File: config.mk
export PLATFORM = ihp-sg13g2
export DESIGN_NAME = lsu_bus_flat
export DESIGN_NICKNAME = d
export VERILOG_FILES = /design/src/rtl/lsu_bus_if.sv /design/src/rtl/lsu_bus.sv /design/src/flat_wrapper.sv
export SDC_FILE = /design/constraint.sdc
export NUM_CORES = 1
export LEC_CHECK = 0
export ABC_AREA = 1
export BUFFER_PORTS_ARGS = -buffer_cell sg13g2_buf_4
export CORE_MARGIN = 20
export CORE_UTILIZATION = 50
export DETAILED_ROUTE_END_ITERATION = 12
export HOLD_SLACK_MARGIN = 0.1
export PLACE_DENSITY = 0.89
export SYNTH_ARGS = -nofsm -noshare
export SYNTH_HDL_FRONTEND = slang
export SYNTH_SLANG_ARGS = --single-unit
File: constraint.sdc
create_clock -name clk -period 3.74 [get_ports clk]
set_input_delay 0.187 -clock clk [delete_from_list [all_inputs] [get_ports clk]]
set_output_delay 0.187 -clock clk [all_outputs]
set_load 0.03 [all_outputs]
File: src/rtl/lsu_bus_if.sv
// Data-bus channel between the load/store unit and memory.
// The master side (LSU) drives the request; the slave side (memory) returns ack and read data.
interface lsu_bus_if;
    logic        bus_req_o;
    logic        bus_we_o;
    logic [31:0] bus_addr_o;
    logic [31:0] bus_wdata_o;
    logic [3:0]  bus_wstrb_o;
    logic        bus_ack_i;
    logic [31:0] bus_rdata_i;

    modport master (
        output bus_req_o,
        output bus_we_o,
        output bus_addr_o,
        output bus_wdata_o,
        output bus_wstrb_o,
        input  bus_ack_i,
        input  bus_rdata_i
    );

    modport slave (
        input  bus_req_o,
        input  bus_we_o,
        input  bus_addr_o,
        input  bus_wdata_o,
        input  bus_wstrb_o,
        output bus_ack_i,
        output bus_rdata_i
    );
endinterface

File: src/rtl/lsu_bus.sv
// Load/store unit bus adapter.
// Takes one load or store from execute, checks alignment, issues a single word-aligned
// bus transaction with byte strobes, waits for ack (or times out), then writes back the
// extended load result for one cycle. The pipeline is held while a transaction is in flight.
module lsu_bus #(
    parameter int unsigned ACK_TIMEOUT = 16
) (
    input  logic        clk,
    input  logic        rst,

    input  logic        mem_re_i,
    input  logic        mem_we_i,
    input  logic [31:0] mem_raddr_i,
    input  logic [31:0] mem_waddr_i,
    input  logic [31:0] mem_wdata_i,
    input  logic [1:0]  byte_sel_i,
    input  logic        un_sign_i,
    input  logic [4:0]  rd_waddr_i,

    lsu_bus_if.master   bus,

    output logic        rd_we_o,
    output logic [4:0]  rd_waddr_o,
    output logic [31:0] rd_wdata_o,
    output logic        hold_o,
    output logic        misalign_o,
    output logic        timeout_o
);

    localparam logic [1:0] StIdle = 2'd0;
    localparam logic [1:0] StBusy = 2'd1;
    localparam logic [1:0] StDone = 2'd2;

    // Normalised access sizes; byte_sel 11 folds into word.
    localparam logic [1:0] SzByte = 2'b00;
    localparam logic [1:0] SzHalf = 2'b01;
    localparam logic [1:0] SzWord = 2'b10;

    localparam logic [7:0] CntLast = 8'(ACK_TIMEOUT - 1);

    logic [1:0]  state_q, state_d;
    logic [7:0]  cnt_q, cnt_d;

    // Captured request
    logic [31:0] addr_q;
    logic        we_q;
    logic [1:0]  size_q;
    logic        unsign_q;
    logic [4:0]  rd_q;
    logic [31:0] wdata_q;
    logic [3:0]  wstrb_q;

    // Completion results
    logic [31:0] rdata_q;
    logic        rd_we_q;
    logic        misalign_q;
    logic        timeout_q;

    // Request decode
    logic        req;
    logic        is_store;
    logic [31:0] req_addr;
    logic [1:0]  req_size;
    logic        misaligned;
    logic        accept;
    logic [31:0] lane_wdata;
    logic [3:0]  lane_wstrb;

    // Bus-side decode
    logic        ack_hit;
    logic        ack_timeout;
    logic [7:0]  load_byte;
    logic [15:0] load_half;
    logic [31:0] load_ext;

    // Decode the incoming request and check alignment.
    always_comb begin
        req      = mem_re_i | mem_we_i;
        is_store = mem_we_i;
        req_addr = is_store ? mem_waddr_i : mem_raddr_i;
        req_size = (byte_sel_i == 2'b11) ? SzWord : byte_sel_i;

        misaligned = 1'b0;
        if (req_size == SzHalf && req_addr[0]) begin
            misaligned = 1'b1;
        end
        if (req_size == SzWord && req_addr[1:0] != 2'b00) begin
            misaligned = 1'b1;
        end

        accept = (state_q == StIdle) && req && !misaligned;
    end

    // Build the lane-replicated store data and byte strobes; loads carry no strobes.
    always_comb begin
        lane_wdata = 32'h0;
        lane_wstrb = 4'b0000;
        if (is_store) begin
            unique case (req_size)
                SzByte: begin
                    lane_wdata = {4{mem_wdata_i[7:0]}};
                    lane_wstrb = 4'b0001 << req_addr[1:0];
                end
                SzHalf: begin
                    lane_wdata = {2{mem_wdata_i[15:0]}};
                    lane_wstrb = 4'b0011 << req_addr[1:0];
                end
                default: begin
                    lane_wdata = mem_wdata_i;
                    lane_wstrb = 4'b1111;
                end
            endcase
        end
    end

    // Pick the addressed byte/halfword out of the read word and extend it.
    always_comb begin
        unique case (addr_q[1:0])
            2'd0:    load_byte = bus.bus_rdata_i[7:0];
            2'd1:    load_byte = bus.bus_rdata_i[15:8];
            2'd2:    load_byte = bus.bus_rdata_i[23:16];
            default: load_byte = bus.bus_rdata_i[31:24];
        endcase
        load_half = addr_q[1] ? bus.bus_rdata_i[31:16] : bus.bus_rdata_i[15:0];

        unique case (size_q)
            SzByte:  load_ext = {{24{load_byte[7] & ~unsign_q}}, load_byte};
            SzHalf:  load_ext = {{16{load_half[15] & ~unsign_q}}, load_half};
            default: load_ext = bus.bus_rdata_i;
        endcase
    end

    // Ack only counts while a transaction is outstanding; ack beats the timeout.
    always_comb begin
        ack_hit     = (state_q == StBusy) && bus.bus_ack_i;
        ack_timeout = (state_q == StBusy) && !bus.bus_ack_i && (cnt_q == CntLast);
    end

    // Next-state and timeout counter.
    always_comb begin
        state_d = state_q;
        cnt_d   = cnt_q;
        unique case (state_q)
            StIdle: begin
                if (accept) begin
                    state_d = StBusy;
                    cnt_d   = 8'd0;
                end
            end
            StBusy: begin
                if (ack_hit || ack_timeout) begin
                    state_d = StDone;
                end else begin
                    cnt_d = cnt_q + 8'd1;
                end
            end
            StDone: begin
                // The finishing instruction is still presented upstream; never re-accept here.
                state_d = StIdle;
            end
            default: begin
                state_d = StIdle;
                cnt_d   = 8'd0;
            end
        endcase
    end

    // FSM state and counter registers.
    always_ff @(posedge clk or posedge rst) begin
        if (rst) begin
            state_q <= StIdle;
            cnt_q   <= 8'd0;
        end else begin
            state_q <= state_d;
            cnt_q   <= cnt_d;
        end
    end

    // Capture the request on accept so the bus sees stable values throughout BUSY.
    always_ff @(posedge clk or posedge rst) begin
        if (rst) begin
            addr_q   <= 32'h0;
            we_q     <= 1'b0;
            size_q   <= SzByte;
            unsign_q <= 1'b0;
            rd_q     <= 5'd0;
            wdata_q  <= 32'h0;
            wstrb_q  <= 4'b0000;
        end else if (accept) begin
            addr_q   <= req_addr;
            we_q     <= is_store;
            size_q   <= req_size;
            unsign_q <= un_sign_i;
            rd_q     <= rd_waddr_i;
            wdata_q  <= lane_wdata;
            wstrb_q  <= lane_wstrb;
        end
    end

    // Latch the completion result; write-back is only armed for an acked load to a real register.
    always_ff @(posedge clk or posedge rst) begin
        if (rst) begin
            rdata_q <= 32'h0;
            rd_we_q <= 1'b0;
        end else if (ack_hit || ack_timeout) begin
            rdata_q <= ack_hit ? load_ext : 32'h0;
            rd_we_q <= ack_hit && !we_q && (rd_q != 5'd0);
        end
    end

    // One-cycle status pulses, raised the cycle after the event.
    always_ff @(posedge clk or posedge rst) begin
        if (rst) begin
            misalign_q <= 1'b0;
            timeout_q  <= 1'b0;
        end else begin
            misalign_q <= (state_q == StIdle) && req && misaligned;
            timeout_q  <= ack_timeout;
        end
    end

    // Output drive; hold is raised combinationally on accept but forced low under reset.
    always_comb begin
        bus.bus_req_o   = (state_q == StBusy);
        bus.bus_we_o    = we_q;
        bus.bus_addr_o  = {addr_q[31:2], 2'b00};
        bus.bus_wdata_o = wdata_q;
        bus.bus_wstrb_o = wstrb_q;

        hold_o     = (state_q == StBusy) || (accept && !rst);
        rd_we_o    = (state_q == StDone) && rd_we_q;
        rd_waddr_o = rd_q;
        rd_wdata_o = rdata_q;
        misalign_o = misalign_q;
        timeout_o  = timeout_q;
    end

endmodule

File: src/flat_wrapper.sv
// flat-port wrapper written by rule: the top's interface ports become plain ports
module lsu_bus_flat 
#(
    parameter int unsigned ACK_TIMEOUT = 16
)
  (clk, rst, mem_re_i, mem_we_i, mem_raddr_i, mem_waddr_i, mem_wdata_i, byte_sel_i, un_sign_i, rd_waddr_i, rd_we_o, rd_waddr_o, rd_wdata_o, hold_o, misalign_o, timeout_o, bus_bus_req_o, bus_bus_we_o, bus_bus_addr_o, bus_bus_wdata_o, bus_bus_wstrb_o, bus_bus_ack_i, bus_bus_rdata_i);
  lsu_bus_if bus_i ();
  input  logic clk;
  input  logic rst;
  input  logic mem_re_i;
  input  logic mem_we_i;
  input  logic [31:0] mem_raddr_i;
  input  logic [31:0] mem_waddr_i;
  input  logic [31:0] mem_wdata_i;
  input  logic [1:0] byte_sel_i;
  input  logic un_sign_i;
  input  logic [4:0] rd_waddr_i;
  output logic rd_we_o;
  output logic [4:0] rd_waddr_o;
  output logic [31:0] rd_wdata_o;
  output logic hold_o;
  output logic misalign_o;
  output logic timeout_o;
  output wire logic [$bits(bus_i.bus_req_o)-1:0] bus_bus_req_o;
  output wire logic [$bits(bus_i.bus_we_o)-1:0] bus_bus_we_o;
  output wire logic [$bits(bus_i.bus_addr_o)-1:0] bus_bus_addr_o;
  output wire logic [$bits(bus_i.bus_wdata_o)-1:0] bus_bus_wdata_o;
  output wire logic [$bits(bus_i.bus_wstrb_o)-1:0] bus_bus_wstrb_o;
  input wire logic [$bits(bus_i.bus_ack_i)-1:0] bus_bus_ack_i;
  input wire logic [$bits(bus_i.bus_rdata_i)-1:0] bus_bus_rdata_i;
  assign bus_bus_req_o = bus_i.bus_req_o;
  assign bus_bus_we_o = bus_i.bus_we_o;
  assign bus_bus_addr_o = bus_i.bus_addr_o;
  assign bus_bus_wdata_o = bus_i.bus_wdata_o;
  assign bus_bus_wstrb_o = bus_i.bus_wstrb_o;
  assign bus_i.bus_ack_i = bus_bus_ack_i;
  assign bus_i.bus_rdata_i = bus_bus_rdata_i;
  lsu_bus #(.ACK_TIMEOUT(ACK_TIMEOUT)) u_core (.clk(clk), .rst(rst), .mem_re_i(mem_re_i), .mem_we_i(mem_we_i), .mem_raddr_i(mem_raddr_i), .mem_waddr_i(mem_waddr_i), .mem_wdata_i(mem_wdata_i), .byte_sel_i(byte_sel_i), .un_sign_i(un_sign_i), .rd_waddr_i(rd_waddr_i), .bus(bus_i), .rd_we_o(rd_we_o), .rd_waddr_o(rd_waddr_o), .rd_wdata_o(rd_wdata_o), .hold_o(hold_o), .misalign_o(misalign_o), .timeout_o(timeout_o));
endmodule
File: ihp-sg13g2_excerpts/config.mk
# From ihp-sg13g2/config.mk (excerpt)
# A value set with ?= is a default, which the design's own settings replace.
export DONT_USE_CELLS += \
sg13g2_lgcp_1 \
sg13g2_sighold \
sg13g2_slgcp_1 \
sg13g2_dfrbp_2
export CORE_MARGIN ?= 17.5
export PLACE_DENSITY ?= 0.65
export MIN_ROUTING_LAYER    ?= Metal2
export MAX_ROUTING_LAYER    ?= Metal5
File: ihp-sg13g2_excerpts/tech.lef
# From ihp-sg13g2/lef/sg13g2_tech.lef (excerpt)
LAYER Metal1
  TYPE ROUTING ;
  DIRECTION HORIZONTAL ;
  PITCH 0.42 ;
  WIDTH 0.16 ;
END Metal1
LAYER Metal2
  TYPE ROUTING ;
  DIRECTION VERTICAL ;
  PITCH 0.48 ;
  WIDTH 0.20 ;
END Metal2
LAYER Metal3
  TYPE ROUTING ;
  DIRECTION HORIZONTAL ;
  PITCH 0.42 ;
  WIDTH 0.20 ;
END Metal3
LAYER Metal4
  TYPE ROUTING ;
  DIRECTION VERTICAL ;
  PITCH 0.48 ;
  WIDTH 0.20 ;
END Metal4
LAYER Metal5
  TYPE ROUTING ;
  DIRECTION HORIZONTAL ;
  PITCH 0.42 ;
  WIDTH 0.20 ;
END Metal5
# From ihp-sg13g2/lef/sg13g2_stdcell.lef (excerpt)
SITE CoreSite
  CLASS CORE ;
  SIZE 0.48 BY 3.78 ;
END CoreSite
File: ihp-sg13g2_excerpts/setRC.tcl
# From ihp-sg13g2/setRC.tcl (excerpt)
# kohm/um and pF/um, for estimates until the routed wires are extracted.
set_layer_rc -layer Metal2 -resistance 2.53519E-03 -capacitance 1.69121E-04
set_layer_rc -layer Metal3 -resistance 1.54329E-03 -capacitance 1.82832E-04
set_layer_rc -layer Metal4 -resistance 6.31424E-04 -capacitance 1.66454E-04
set_layer_rc -layer Metal5 -resistance 6.84051E-04 -capacitance 8.57431E-05
set_wire_rc -signal -resistance 2.07259E-03 -capacitance 1.73072E-04
set_wire_rc -clock -resistance 2.48603E-03 -capacitance 1.44812E-04
File: ihp-sg13g2_excerpts/cells.lib
/* An excerpt, not the whole library; the values are those that the flow read. It holds, for a
   selection of cell families, the type with the most total area after synthesis (run 1). Some cells
   of the worst setup path after synthesis (run 1) are included. Some of that path's arcs have their
   delay table, in full. Everything else is left out. */
/* ihp-sg13g2/lib/sg13g2_stdcell_typ_1p20V_25C.lib */
library (sg13g2_stdcell_typ_1p20V_25C) {
  delay_model : table_lookup;
  capacitive_load_unit (1,pf);
  leakage_power_unit : "1pW";
  time_unit : "1ns";
  voltage_unit : "1V";
  input_threshold_pct_fall : 50;
  input_threshold_pct_rise : 50;
  nom_temperature : 25;
  nom_voltage : 1.2;
  output_threshold_pct_fall : 50;
  output_threshold_pct_rise : 50;
  slew_lower_threshold_pct_fall : 20;
  slew_lower_threshold_pct_rise : 20;
  slew_upper_threshold_pct_fall : 80;
  slew_upper_threshold_pct_rise : 80;
  operating_conditions (sg13g2_stdcell_typ_1p20V_25C) {
    process : 1;
    temperature : 25;
    voltage : 1.2;
  }
  lu_table_template (TIMING_DELAY_7x7ds1) {
    variable_1 : input_net_transition;
    variable_2 : total_output_net_capacitance;
  }
  cell (sg13g2_dfrbpq_1) {
    area : 48.9888;
    cell_leakage_power : 510.516;
    pin (Q) {
      direction : "output";
      function : "IQ";
    }
    pin (CLK) {
      direction : "input";
      capacitance : 0.00276968;
    }
    pin (D) {
      direction : "input";
      capacitance : 0.00141962;
    }
    pin (RESET_B) {
      direction : "input";
      capacitance : 0.00508666;
    }
    ff (IQ,IQN) {
      clear : "RESET_B'";
      clocked_on : "CLK";
      next_state : "D";
    }
  }
  cell (sg13g2_inv_1) {
    area : 5.4432;
    cell_leakage_power : 63.0032;
    pin (Y) {
      direction : "output";
      function : "!(A)";
    }
    pin (A) {
      direction : "input";
      capacitance : 0.00286745;
    }
  }
  cell (sg13g2_nand2_1) {
    area : 7.2576;
    cell_leakage_power : 81.2456;
    pin (Y) {
      direction : "output";
      function : "!(A*B)";
    }
    pin (A) {
      direction : "input";
      capacitance : 0.00288593;
    }
    pin (B) {
      direction : "input";
      capacitance : 0.00297812;
    }
  }
  cell (sg13g2_nand2b_2) {
    area : 14.5152;
    pin (Y) {
      direction : "output";
      function : "!(!A_N*B)";
      timing () {
        related_pin : "A_N";
        timing_sense : positive_unate;
        timing_type : combinational;
        cell_rise (TIMING_DELAY_7x7ds1) {
          index_1 ("0.0186, 0.0966, 0.174, 0.3294, 0.6408, 1.263, 2.5074");
          index_2 ("0.001, 0.0468, 0.078, 0.1296, 0.216, 0.36, 0.6");
          values ( \
            "0.0679004, 0.13623, 0.179769, 0.251552, 0.371601, 0.570745, 0.902864", \
            "0.107314, 0.176272, 0.219833, 0.291523, 0.411156, 0.610886, 0.943022", \
            "0.133942, 0.204032, 0.247426, 0.319054, 0.438709, 0.63826, 0.970171", \
            "0.172589, 0.24539, 0.288625, 0.359612, 0.479198, 0.677945, 1.0105", \
            "0.227716, 0.306691, 0.349367, 0.420226, 0.53914, 0.737793, 1.06937", \
            "0.300297, 0.393859, 0.437776, 0.508459, 0.626295, 0.824276, 1.15468", \
            "0.395982, 0.512954, 0.56183, 0.633135, 0.750151, 0.946037, 1.2761" \
          );
        }
      }
    }
    pin (A_N) {
      direction : "input";
      capacitance : 0.00219968;
    }
    pin (B) {
      direction : "input";
      capacitance : 0.00561566;
    }
  }
  cell (sg13g2_nor2_1) {
    area : 7.2576;
    pin (Y) {
      direction : "output";
      function : "!(A+B)";
      timing () {
        related_pin : "A";
        timing_sense : negative_unate;
        timing_type : combinational;
        cell_rise (TIMING_DELAY_7x7ds1) {
          index_1 ("0.0186, 0.0966, 0.174, 0.3294, 0.6408, 1.263, 2.5074");
          index_2 ("0.001, 0.0234, 0.039, 0.0648, 0.108, 0.18, 0.3");
          values ( \
            "0.0419479, 0.172917, 0.262696, 0.410879, 0.65908, 1.07259, 1.76256", \
            "0.0656106, 0.20404, 0.294121, 0.442904, 0.691418, 1.10509, 1.79543", \
            "0.078468, 0.231196, 0.322426, 0.471306, 0.720053, 1.13415, 1.82326", \
            "0.0942048, 0.278964, 0.376611, 0.528871, 0.778382, 1.19248, 1.88214", \
            "0.113173, 0.354733, 0.468592, 0.635964, 0.89528, 1.31255, 2.0027", \
            "0.138483, 0.462657, 0.607311, 0.806095, 1.09842, 1.54006, 2.23976", \
            "0.171975, 0.607649, 0.801928, 1.06065, 1.41535, 1.92632, 2.68189" \
          );
        }
      }
    }
    pin (A) {
      direction : "input";
      capacitance : 0.00304068;
    }
    pin (B) {
      direction : "input";
      capacitance : 0.00291906;
    }
  }
  cell (sg13g2_o21ai_1) {
    area : 9.072;
    cell_leakage_power : 126.64;
    pin (Y) {
      direction : "output";
      function : "!((A1+A2)*B1)";
      timing () {
        related_pin : "A2";
        timing_sense : negative_unate;
        timing_type : combinational;
        cell_rise (TIMING_DELAY_7x7ds1) {
          index_1 ("0.0186, 0.0966, 0.174, 0.3294, 0.6408, 1.263, 2.5074");
          index_2 ("0.001, 0.0234, 0.039, 0.0648, 0.108, 0.18, 0.3");
          values ( \
            "0.0584838, 0.216364, 0.323736, 0.501108, 0.797254, 1.29094, 2.11355", \
            "0.0878974, 0.251992, 0.359716, 0.537206, 0.834034, 1.32767, 2.1505", \
            "0.108542, 0.286795, 0.394957, 0.572486, 0.869307, 1.3633, 2.186", \
            "0.138326, 0.351492, 0.466028, 0.646014, 0.942668, 1.43697, 2.25916", \
            "0.182284, 0.454787, 0.590403, 0.787454, 1.09313, 1.58775, 2.4096", \
            "0.246029, 0.602823, 0.773941, 1.01491, 1.36082, 1.8818, 2.7062", \
            "0.341258, 0.812032, 1.03885, 1.34698, 1.78162, 2.39048, 3.28783" \
          );
        }
      }
    }
    pin (A1) {
      direction : "input";
      capacitance : 0.00337155;
    }
    pin (A2) {
      direction : "input";
      capacitance : 0.0033406;
    }
    pin (B1) {
      direction : "input";
      capacitance : 0.00320963;
    }
  }
}
# Yosys cells after proc, flatten, opt, wreduce, memory -nomap -nowiden

Cells that the tools add are included.

Add/subtract/negate cells: 1
$mul: 0
Divide/modulo/power cells: 0
Order comparisons: 0
Eq/ne operators: 12
Shift-type cells: 2
Multiplexer cells: 18
Bitwise logic cells: 5
Reductions and logical operators: 26

Operators by type and width:

| cell                | count |
|---|---|
| $pmux 32 s2         | 2 |
| $mux 32             | 3 |
| $pmux 8 s3          | 2 |
| $mux 16             | 1 |
| $mux 8              | 2 |
| $logic_and 1x1->1   | 12 |
| $add 8x1->8 const B | 1 |
| $eq 2x1->1 const B  | 4 |
| $eq 2x2->1 const B  | 4 |
| $eq 8x4->1 const B  | 1 |
| $logic_not 2->1     | 4 |
| $pmux 4 s2          | 1 |
| $mux 2              | 3 |
| $reduce_bool 5->1   | 1 |
| $logic_not 1->1     | 4 |
| $mux 4              | 1 |
| $ne 2x1->1 const B  | 2 |
| $pmux 2 s2          | 1 |
| $shl 1x2->4 const A | 1 |
| $shl 2x2->4 const A | 1 |
| $reduce_and 3->1    | 1 |
| $and 1x1->1         | 2 |
| $logic_or 1x1->1    | 2 |
| $mux 1              | 2 |
| other kinds (5)     | 6 |

Flip-flop bits (word level): 122
Latch bits: 0
Memory bits (writable): 0
Bits in read-only memories: 0
Bits of input ports: 141
Word-level logic and storage cells: 77
Memories: 0

# Depth between registers and ports, before layout

Gate-level depths: netlist (run 1).

Word-level depth: 10
Gate-level depth with buffers: 14

# Least setup slack after synthesis (run 1)

Ideal clock, no wire load.

Path kind: input-to-output
Start: input mem_we_i
End: output hold_o
Arrival: 1.069 ns
Required time: 3.553 ns
Path slack: 2.484 ns
Stages on the path: 10
Buffers on the path: 4
Cells stage by stage: buf_8 > nor2_1 > nand2b_2 > nand2_2 > nand2_2 > nand2_2 > buf_4 > buf_8 > buf_4 > o21ai_1

Word-level cells in the longest chain between the ends: 8
Elaborated cells on any way between the ends: 12

RTL lines:

| element                                                       | line                         | text |
|---|---|---|
| start: declaration                                            | flat_wrapper.sv:11           | `input logic mem_we_i;` |
| $mux 32                                                       | lsu_bus.sv:80                | `req_addr = is_store ? mem_waddr_i : mem_raddr_i;` |
| $logic_and 1x1->1 / $reduce_bool 2->1 (equally long branches) | lsu_bus.sv:84, lsu_bus.sv:87 |  |
| $mux 1 / $logic_and 1x1->1 (equally long branches)            | lsu_bus.sv:84, lsu_bus.sv:87 |  |
| $mux 1                                                        | lsu_bus.sv:87                | `if (req_size == SzWord && req_addr[1:0] != 2'b00) begin` |
| $logic_not 1->1                                               | lsu_bus.sv:91                | `accept = (state_q == StIdle) && req && !misaligned;` |
| $logic_and 1x1->1 (*)                                         | lsu_bus.sv:91                |  |
| $logic_and 1x1->1 (*)                                         | lsu_bus.sv:230               | `hold_o = (state_q == StBusy) \|\| (accept && !rst);` |
| $logic_or 1x1->1 (*)                                          | lsu_bus.sv:230               |  |
| end: declaration                                              | flat_wrapper.sv:21           | `output logic hold_o;` |

Mark *: on every way between the ends. The rest lies on a longest branch, timed or not.

# Worst setup path after layout (run 1)

Start: input mem_we_i
End: register u_core.addr_q[5]

Word-level cells in the longest chain between the ends: 6
Elaborated cells on any way between the ends: 10

RTL lines:

| element                                                       | line                         | text |
|---|---|---|
| $mux 32                                                       | lsu_bus.sv:80                |  |
| $logic_and 1x1->1 / $reduce_bool 2->1 (equally long branches) | lsu_bus.sv:84, lsu_bus.sv:87 |  |
| $mux 1 / $logic_and 1x1->1 (equally long branches)            | lsu_bus.sv:84, lsu_bus.sv:87 |  |
| $mux 1                                                        | lsu_bus.sv:87                |  |
| $logic_not 1->1                                               | lsu_bus.sv:91                |  |
| $logic_and 1x1->1                                             | lsu_bus.sv:91                |  |
| end signal: assignment                                        | lsu_bus.sv:190               | `addr_q <= req_addr;` |
| end: declaration                                              | lsu_bus.sv:45                | `logic [31:0] addr_q;` |

Several ways; a longest one is shown, not always the timed one.
A chain may end at the register's enable or synchronous reset.

# Cells and area after synthesis (run 1), for the excerpt's cell types

Instances and area:

| cell             | count | total area (µm²) |
|---|---|---|
| dfrbpq_1         | 122   | 5976.6 |
| nand2_1          | 210   | 1524.1 |
| o21ai_1          | 127   | 1152.1 |
| inv_1            | 80    | 435.5 |
| nor2_1           | 16    | 116.1 |
| nand2b_2         | 2     | 29.0 |
| other types (21) | 279   | 2882.6 |
| all cells        | 836   | 12116.1 |

# Cell delays on the worst setup path before layout (run 1)

Ideal clock, no wire load.

Path kind: input-to-output
Arrival at the input port: 0.1870 ns

Arcs:

| cell     | pins     | edge in and out | slew at the input (ns) | load capacitance (pF) | cell delay (ns) |
|---|---|---|---|---|---|
| buf_8    | A -> X   | fall -> fall    | 0.0000                 | 0.0339                | 0.0657 |
| nor2_1   | A -> Y   | fall -> rise    | 0.0276                 | 0.0022                | 0.0519 |
| nand2b_2 | A_N -> Y | rise -> rise    | 0.0381                 | 0.0155                | 0.0995 |
| nand2_2  | A -> Y   | rise -> fall    | 0.0496                 | 0.0083                | 0.0534 |
| nand2_2  | B -> Y   | fall -> rise    | 0.0424                 | 0.0087                | 0.0440 |
| nand2_2  | A -> Y   | rise -> fall    | 0.0353                 | 0.0036                | 0.0381 |
| buf_4    | A -> X   | fall -> fall    | 0.0306                 | 0.0249                | 0.0848 |
| buf_8    | A -> X   | fall -> fall    | 0.0341                 | 0.0398                | 0.0842 |
| buf_4    | A -> X   | fall -> fall    | 0.0308                 | 0.0310                | 0.0892 |
| o21ai_1  | A2 -> Y  | fall -> rise    | 0.0386                 | 0.0300                | 0.2709 |

Arrival: 1.0686 ns
Required time: 3.5530 ns
Path slack: 2.4844 ns

==> results of run 1 <==
[layer usage]
metal | GRT usage | wire, µm | vias to the layer above
Metal5 | 0 | 31 | -
Metal2 | 0.321 | 18200 | 3336
Metal4 | 0.0110 | 2400 | 10
Metal1 | - | - | 3501
Metal3 | 0.176 | 14700 | 331
[sequential cells by signal, summed over array words and instances (netlist names), 2 cells and up]
signal / flops
u_core.rd_waddr_o: 5
u_core.state_q: 2
u_core.rd_wdata_o: 32
u_core.bus.bus_wdata_o: 32
u_core.bus.bus_wstrb_o: 4
u_core.cnt_q: 8
u_core.size_q: 2
u_core.addr_q: 32
[worst min-delay path: stages]
cell	delay, ns
buf_4	0.06
inv_1	0.10
o21ai_1	0.08
[cell type report]
class | count | share of cell area
timing repair buffer | 409 | 0.303
sequential | 122 | 0.326
clock buffer | 49 | 0.0821
tie | 2 | 0.000792
inverter | 88 | 0.0281
clock inverter | 6 | 0.00178
multi-input combinational | 550 | 0.258
[worst paths after layout]
check                      slack (ns)                                endpoint                          start  cells past startpoint
min in group asynchronous        0.18  u_core.bus.bus_wdata_o[22]$_DFFE_PP0P_                            rst                      2
max                              1.67            u_core.addr_q[5]$_DFFE_PP0P_                       mem_we_i                     12
min                              0.11            u_core.size_q[1]$_DFFE_PP0P_                  byte_sel_i[1]                      3
min reg2reg                      0.29             u_core.cnt_q[3]$_DFFE_PP0P_    u_core.cnt_q[3]$_DFFE_PP0P_                      2
max in group asynchronous        2.59           u_core.addr_q[13]$_DFFE_PP0P_                            rst                      6
max reg2reg                      2.18           u_core.addr_q[15]$_DFFE_PP0P_  u_core.state_q[0]$_DFFE_PP0P_                      8
[cells in the mapped netlist, drive strengths merged]
library cell	n	area, µm²
and2	1	9.07
nand3b	3	38.1
nor3	3	27.2
nor2b	11	99.8
nor2	23	192
a21oi	30	272
nand2b	49	455
mux2	3	54.4
inv	88	515
tielo	1	7.26
o21ai	127	1150
a22oi	12	130
a21o	2	25.4
nand2	245	1910
nand4	2	21.8
nand3	39	354
dfrbpq	122	5980
buf	75	880
[stage by stage]
stage	std cells	instance area, µm²	hold slack (ns)	power, W
detailed placement	1086	15400	0.280	0.00503
global placement	1086	15400	0.276	0.00497
finish	1226	18300	0.111	0.00692
floorplan	837	12100	0.265	0.00412
CTS	1226	18300	0.102	0.00688
global route	1226	18300	0.101	0.00721
[power groups by stage]
| stage | Sequential (W) | Combinational (W) | Clock [W] |
|---|---|---|---|
| finish | 0.00283 | 0.00231 | 0.00178 |
| global route | 0.00287 | 0.00248 | 0.00186 |
| CTS | 0.00282 | 0.00228 | 0.00178 |
| detailed placement | 0.00282 | 0.00221 | 0 |
| global placement | 0.00281 | 0.00216 | 0 |
| floorplan | 0.00308 | 0.00104 | 0 |
[cells by family (layout without fill, tap and decap cells)]
family / count (synthesis) / count (layout) / synth area share
buf+inv: 163 / 552 / 0.115
mux: 3 / 3 / 0.00449
other cells: 1 / 2 / 0.000599
compound gates: 171 / 171 / 0.130
simple gates: 376 / 376 / 0.256
flops: 122 / 122 / 0.493
==> run metrics, run 1 <==
cts bufs inserted=49; Pre-Repair DR Iteration Count=6; Post-Synthesis Cells=836; TNS Setup=0 ns; power share of the sequential group=0.409; status=finished with violations; FP Rows=40; Finished Core Util=0.782; count of pins over their slew limit=0; n_diodes=0; most frequent cells in the layout=249 x buf_4, 210 x nand2_1, 127 x o21ai_1; Synth cell types=27; slowest stage cell, crit path=dlygate4sd3_1; CTS Hold Buffers Added=85; Post-Route WL=35.3 mm; initial drt markers=522; Worst-Skew Late Latency=0.36 ns; CP top delay family=buffers and inverters; Buffers on Ports=249; Fin. Hold Viols=0; Comb pwr share=0.334; global-route wire length before repair=53.3 mm; Critical Path Start Type=input pin; vias post-DR=7178; largest net degree at the start of global routing=17; DR WL/cell=28.8 µm; Crit path largest cell delay=0.41 ns; clk root buf=buf_8; # resized after CTS=0; Avg Inst Size Synth=14.5 µm²; RSZ-0062 raised after global routing=no; failing checks=max-fanout violations; initial antenna violation count=0; total setup buffers inserted after CTS=0; post-DR vias/cell=5.85; total grt overflow=0; crit share post-route=0.552; hpwl dp=24.7 mm; Cell Int Power=0.00481 W; CP endpoint kind=register; final antenna-violating net count=0; pre-CTS setup slack=2.04 ns; Yosys warnings=1; I/O pins=252; max-fanout violation count=1; DRC Markers=0; sw frac=0.306; post-layout min period=2.07 ns; Yosys reg bits=122; PnR worst setup slack=1.67 ns; Seq/Total Area, Yosys=0.493; CP arrival=2.30 ns; critical path class=input pin to register; Starting Density=0.517; FMAX=484 MHz; layout net count=1363; peak supply drop=3.66 mV; CP Buf/Inv Count=9; tap cells=0; area of the multi-input gates=4740 µm²; CTS tree=built; net switching power=0.00211 W; crit-path cells=dlygate4sd3_1 > buf_4 > inv_8 > buf_1 > buf_1 > buf_1 > buf_1 > buf_1 > nand2b_1 > o21ai_1 > dlygate4sd3_1 > o21ai_1; # fillers=859; proportion of layout cells with a drive suffix above 1=0.285; register area=5980 µm²; clock power share=0.257; clk slew on worst S/H paths=0.02 ns; Cell Pwr Density=378 nW/µm²; vias in the first global route=7108; Syn-to-layout area delta=51.3%; Hold Crit Class=input pin to register; clk sinks=122; total track usage=0.123; Die ar.=38300 µm²; die width=196 µm; most frequent cell on the critical path=buf_1; Worst Skew=0.00507 ns; CTS Buffer Depth=3; CTS HTree Levels=5; routability congestion estimate=0.622; Max FO, Critical Path=8; core area=23400 µm²; Relative slew margins=0.900; Leakage=531 nW; Worst Tran Pin Value=0.250 ns; Final setup viols=0; Worst EP required=3.97 ns; Die Ht=196 µm; commonest non-fill, non-tap cell in the layout=buf_4; max-cap violations=0; Post-Syn Area=12100 µm²
Note: power is estimated with default switching activity, not from simulation.
==> run 2, diff against run 1 <==
--- a/config.mk
+++ b/config.mk
@@ -5,13 +5,13 @@
 export SDC_FILE = /design/constraint.sdc
 export NUM_CORES = 1
 export LEC_CHECK = 0
-export ABC_AREA = 1
+export ABC_AREA = 0
 export BUFFER_PORTS_ARGS = -buffer_cell sg13g2_buf_4
 export CORE_MARGIN = 20
-export CORE_UTILIZATION = 50
+export CORE_UTILIZATION = 47
 export DETAILED_ROUTE_END_ITERATION = 12
 export HOLD_SLACK_MARGIN = 0.1
-export PLACE_DENSITY = 0.89
+export PLACE_DENSITY = 0.88
 export SYNTH_ARGS = -nofsm -noshare
 export SYNTH_HDL_FRONTEND = slang
 export SYNTH_SLANG_ARGS = --single-unit
==> constraint.sdc (replaced) <==
create_clock -name clk -period 1.87 [get_ports clk]
set_input_delay 0.0935 -clock clk [delete_from_list [all_inputs] [get_ports clk]]
set_output_delay 0.0935 -clock clk [all_outputs]
set_load 0.03 [all_outputs]
==> run 2 against run 1 <==
Effect of this change: the flow still finishes with violations (max-fanout violations); count of clock-buffer cells in the layout unchanged; die area increased by 3.2%; sequential share of layout area decreased by 1.4 points; first-iteration DRC count increased by 68%; wire length increased by 24%; core utilization decreased by 0.14 points.
==> run metrics, run 2 <==
status=finished with violations; failing checks=max-fanout violations; WHS=0.123 ns; Fin. Hold Viols=0; I/O pins=252; Worst Skew=0.00973 ns; count of pins over their slew limit=0; Worst R2R Start=u_core.addr_q[1]$_DFFE_PP0P_; vias post-DR=7949; total setup buffers inserted after CTS=0; hold_sp=mem_raddr_i[1]; die width=199 µm; post-DR vias/cell=6.74; n_diodes=0; Seq/Total Area, Yosys=0.505; Worst Tran Pin Value=0.383 ns; tap cells=0; peak supply drop=38.4 mV; area of the multi-input gates=4720 µm²; initial antenna violation count=0; DRC Markers=0; max-cap violations=0; DP Area=15100 µm²; Leakage=594 nW; CTS Buffer Depth=3; final antenna-violating net count=0; crit share post-route=0.957; # fillers=771; Buffers on Ports=249; post-layout min period=1.79 ns; CTS tree=built; Final setup viols=0; Die Ht=199 µm; initial drt markers=875; hpwl dp=25.2 mm; Yosys warnings=1; cts bufs inserted=49; Avg Inst Size Synth=16.6 µm²; Yosys reg bits=122; Top FF cell, synth=dfrbpq_1; placed cell count=969; Worst-Skew Late Latency=0.37 ns; vias in the first global route=7662; Post-Synthesis Cells=714; Die ar.=39500 µm²; RSZ-0062 raised after global routing=no; Starting Density=0.482; Yosys top cell by area=dfrbpq_1; proportion of layout cells with a drive suffix above 1=0.265; synth cell count leaders=142 x nand2_1, 122 x dfrbpq_1, 98 x o21ai_1, 56 x nor2b_1, 53 x a21oi_1; Syn-to-layout area delta=61.7%; clk sinks=122; Worst EP required=2.09 ns; Post-Syn Area=11800 µm²; FMAX=559 MHz; Critical Path Start Type=input pin; DR WL/cell=37.1 µm; Post-Route WL=43.7 mm; Relative slew margins=0.847; clk slew on worst S/H paths=0.03 ns; max-fanout violation count=1; total track usage=0.146; Synth cell types=39; routability congestion estimate=0.630; core area=24500 µm²; Hold Crit Class=input pin to register; Metal3 Wirelength=17.3 mm; largest net degree at the start of global routing=17; count leader, synth=nand2_1; layout net count=1316; commonest non-fill, non-tap cell in the layout=buf_4; FP Rows=41; Crit. Startpoint=mem_we_i; critical path class=input pin to register; Metal4 wire len=4.65 mm; clk root buf=buf_8; CTS HTree Levels=5; total grt overflow=0; ranking of synthesized cells by area=dfrbpq_1 50%, nand2_1 8.7%, o21ai_1 7.5%; TNS Setup=0 ns; Cell Pwr Density=704 nW/µm²; global-route wire length before repair=63.4 mm; most frequent cells in the layout=249 x buf_4, 155 x dlygate4sd3_1, 142 x nand2_1; Pre-Repair DR Iteration Count=5; Metal2 WL=21.7 mm; register area=5980 µm²; Max FO, Critical Path=8; Final Non-Filler Cells=1179; CP arrival=2.01 ns; design area=19200 µm²; share of the synthesized area in the top cell type=0.505; top routing layer in use=Metal5; CP endpoint kind=register
## run 2: changes by cell type in the layout (fill, tap and decap cells not counted), sizes merged, moves of 29 or more
cell         change
o21ai           -29
nand3           -37
dlygate4sd3     +70
nand2b          -41
nand2          -101
nor2b           +46
inv             -72
## run 2: layout make-up
cell class | count | area share
multi-input combinational | 489 | 0.247
clock inverter | 6 | 0.00170
sequential | 122 | 0.312
tie | 2 | 0.000758
inverter | 16 | 0.00492
timing repair buffer | 495 | 0.356
clock buffer | 49 | 0.0785
## run 2: worst paths after layout
kind / endpoint / slack (ns) / depth (start not counted)
hold / removal: u_core.bus.bus_wstrb_o[0]$_DFFE_PP0P_ / 0.12 / 3
min in group asynchronous: u_core.size_q[1]$_DFFE_PP0P_ / 0.41 / 3
max in group asynchronous: u_core.rd_wdata_o[4]$_DFFE_PP0P_ / 0.77 / 6
setup / recovery: u_core.addr_q[30]$_DFFE_PP0P_ / 0.08 / 9
hold reg to reg: u_core.rd_wdata_o[9]$_DFFE_PP0P_ / 0.29 / 2
setup reg to reg: u_core.rd_wdata_o[6]$_DFFE_PP0P_ / 0.22 / 8
## run 2: logic make-up after synthesis
kind of cell / after synthesis / synth area share
mux: 32 / 0.0509
compound gates: 203 / 0.170
other cells: 1 / 0.000613
flops: 122 / 0.505
buf+inv: 102 / 0.0959
simple gates: 250 / 0.174
xor+xnor: 4 / 0.00490
## run 2: stage by stage
stage	power, W	utilization	setup slack, ns
finish	0.0135	0.780	0.0810
global route	0.0139	0.780	0.0221
CTS	0.0131	0.780	0.230
global placement	0.00920	0.615	0.484
detailed placement	0.00931	0.615	0.407
floorplan	0.00773	-	0.498
## run 2: where the power goes
part | total [W] | internal (W) | switching (W)
Clock | 0.00361 | 0.00254 | 0.00107
Sequential | 0.00551 | 0.00497 | 0.000541
Combinational | 0.00435 | 0.00191 | 0.00244
## run 2: what timing repair did
action                                 CTS  global route
hold buffers                           155             0
setup endpoints to repair                0             0
endpoints found under the hold margin  116             0
gates resized for setup                  0             0
## run 2: layer usage
layer | track usage | vias up
Metal1 | - | 3446
Metal2 | 0.382 | 3888
Metal3 | 0.197 | 601
Metal4 | 0.0309 | 14
Metal5 | 0 | -
## run 2: worst max-delay path: stages
cell and delay (ns):
dlygate4sd3_1 0.38, buf_4 0.13, buf_1 0.18, buf_1 0.16
buf_1 0.19, buf_1 0.22, a21oi_1 0.11, dlygate4sd3_1 0.42
o21ai_1 0.13
==> run 3, diff against run 2 <==
--- a/config.mk
+++ b/config.mk
@@ -7,9 +7,10 @@
 export LEC_CHECK = 0
 export ABC_AREA = 0
 export BUFFER_PORTS_ARGS = -buffer_cell sg13g2_buf_4
-export CORE_MARGIN = 20
 export CORE_UTILIZATION = 47
+export CTS_CLUSTER_SIZE = 5
 export DETAILED_ROUTE_END_ITERATION = 12
+export GPL_TIMING_DRIVEN = 1
 export HOLD_SLACK_MARGIN = 0.1
 export PLACE_DENSITY = 0.88
 export SYNTH_ARGS = -nofsm -noshare
==> run 3 against run 2 <==
Effect of this change: the flow still finishes with violations (max-fanout violations); die area decreased by 5.0%; total power about the same; count of clock-buffer cells in the layout unchanged.
==> run metrics, run 3 (same netlist as run 2, synthesis figures left out) <==
I/O pins=252; most frequent cells in the layout=250 x buf_4, 146 x dlygate4sd3_1, 142 x nand2_1; die width=194 µm; crit-path cells=dlygate4sd3_1 > buf_4 > buf_1 > buf_1 > buf_1 > nand2_1 > o21ai_1 > dlygate4sd3_1 > nand2_1 > o21ai_1; clk root buf=buf_8; Final setup viols=0; cts bufs inserted=49; Relative slew margins=0.858; final antenna-violating net count=0; vias post-DR=7899; Syn-to-layout area delta=60.8%; critical path class=input pin to register; Fin. Hold Viols=0; GR Layer Usage Metal4=0.0369; core area=24500 µm²; CP arrival=2.02 ns; Pre-Repair DR Iteration Count=4; FP Rows=41; CTS Buffer Depth=3; FMAX=551 MHz; status=finished with violations; TNS Setup=0 ns; Starting Density=0.482; post-DR vias/cell=6.73; GR Util Metal3=0.214; vias in the first global route=7865; Worst-Skew Late Latency=0.37 ns; Crit path largest cell delay=0.42 ns; n_diodes=0; Worst EP required=2.08 ns; # resized after CTS=0; total track usage=0.156; initial drt markers=828; Die ar.=37500 µm²; Hold Path Sink=u_core.addr_q[0]$_DFFE_PP0P_; total grt overflow=0; peak supply drop=8.10 mV; CP endpoint kind=register; slowest stage cell, crit path=dlygate4sd3_1; CTS tree=built; most frequent cell on the critical path=buf_1; Reg2Reg Setup Slack=0.39 ns; Critical Path Start Type=input pin; hold depth=3; Worst R2R Path Depth=7; total setup buffers inserted after CTS=0; failing checks=max-fanout violations; crit share post-route=0.970; count of pins over their slew limit=0; reg2reg end=u_core.rd_wdata_o[17]$_DFFE_PP0P_; max-fanout violation count=1; CTS HTree Levels=5; PnR worst setup slack=0.0552 ns; Buffers on Ports=249; Total Power=0.0135 W; GRT busiest layer=Metal2; RSZ-0062 raised after global routing=no; Post-Route WL=44.2 mm; Hold Crit Class=input pin to register; Max FO, Critical Path=8; layout net count=1311; Worst Skew=0.00689 ns; Worst Tran Pin Value=0.356 ns; commonest non-fill, non-tap cell in the layout=buf_4; max-cap violations=0; post-layout min period=1.81 ns; initial antenna violation count=0; routability congestion estimate=0.625; clk slew on worst S/H paths=0.03 ns; Cell Pwr Density=708 nW/µm²; tap cells=0; clk sinks=122; Die Ht=194 µm; Leakage=599 nW; pre-CTS setup slack=0.443 ns; hpwl dp=24.8 mm; Final Non-Filler Cells=1174; Worst R2R Start=u_core.cnt_q[0]$_DFFE_PP0P_; DRC Markers=0; largest net degree at the start of global routing=17; GR Layer Usage Metal2=0.394; hold_sp=mem_waddr_i[0]; global-route wire length before repair=64.0 mm; proportion of layout cells with a drive suffix above 1=0.267; placed cell count=973; DR WL/cell=37.6 µm
run 3: where the power goes:
part	internal [W]	switching, W
logic	0.00188	0.00245
clock network	0.00254	0.00108
registers	0.00497	0.000558
run 3: timing repair:
action | 4_1_cts | 5_1_grt
hold buffers | 146 | 0
setup endpoints to repair | 0 | 0
hold endpoints to repair | 118 | 0
run 3: worst max-delay path: cells and delay by family:
kind	cells	cell delay [ns]
AOI/OAI and AO/OA	2	0.22
and+or+nand+nor	2	0.17
buffers and inverters	6	1.54
run 3: layout make-up:
class	instances	area, µm²
clock buffers	49	1500
clock inverters	6	32.7
fillers	777	5500
inverters	16	94.3
multi-input cells	489	4720
flip-flops and latches	122	5980
tie cells	2	14.5
repair buffers	490	6700
run 3: metrics by stage:
step | utilization | area, µm² | hold slack, ns
after floorplan | - | 11900 | 0.192
after global placement | 0.616 | 15100 | 0.274
after detailed placement | 0.616 | 15100 | 0.279
after CTS | 0.776 | 19000 | 0.105
after global routing | 0.776 | 19000 | 0.122
final | 0.776 | 19000 | 0.145
run 3: worst max path at each step:
stage          slack, ns                          start  depth (start not counted)                                      to
3_3_place_gp        0.50  u_core.state_q[1]$_DFFE_PP0P_                          8       u_core.rd_wdata_o[29]$_DFFE_PP0P_
6_report            0.06                  byte_sel_i[1]                         10  u_core.bus.bus_wdata_o[26]$_DFFE_PP0P_
5_1_grt             0.02                  byte_sel_i[1]                         10  u_core.bus.bus_wdata_o[26]$_DFFE_PP0P_
3_5_place_dp        0.44                       mem_we_i                          9           u_core.addr_q[18]$_DFFE_PP0P_
4_1_cts             0.30  u_core.state_q[0]$_DFFE_PP0P_                          6                                  hold_o
2_1_floorplan       0.50                            rst                          1            u_core.addr_q[0]$_DFFE_PP0P_
run 3: per-layer routing:
metal   wire length [µm]  share of wire
Metal2             21000           0.47
Metal3             17700           0.40
Metal4              5430           0.12
Metal5               101         0.0023
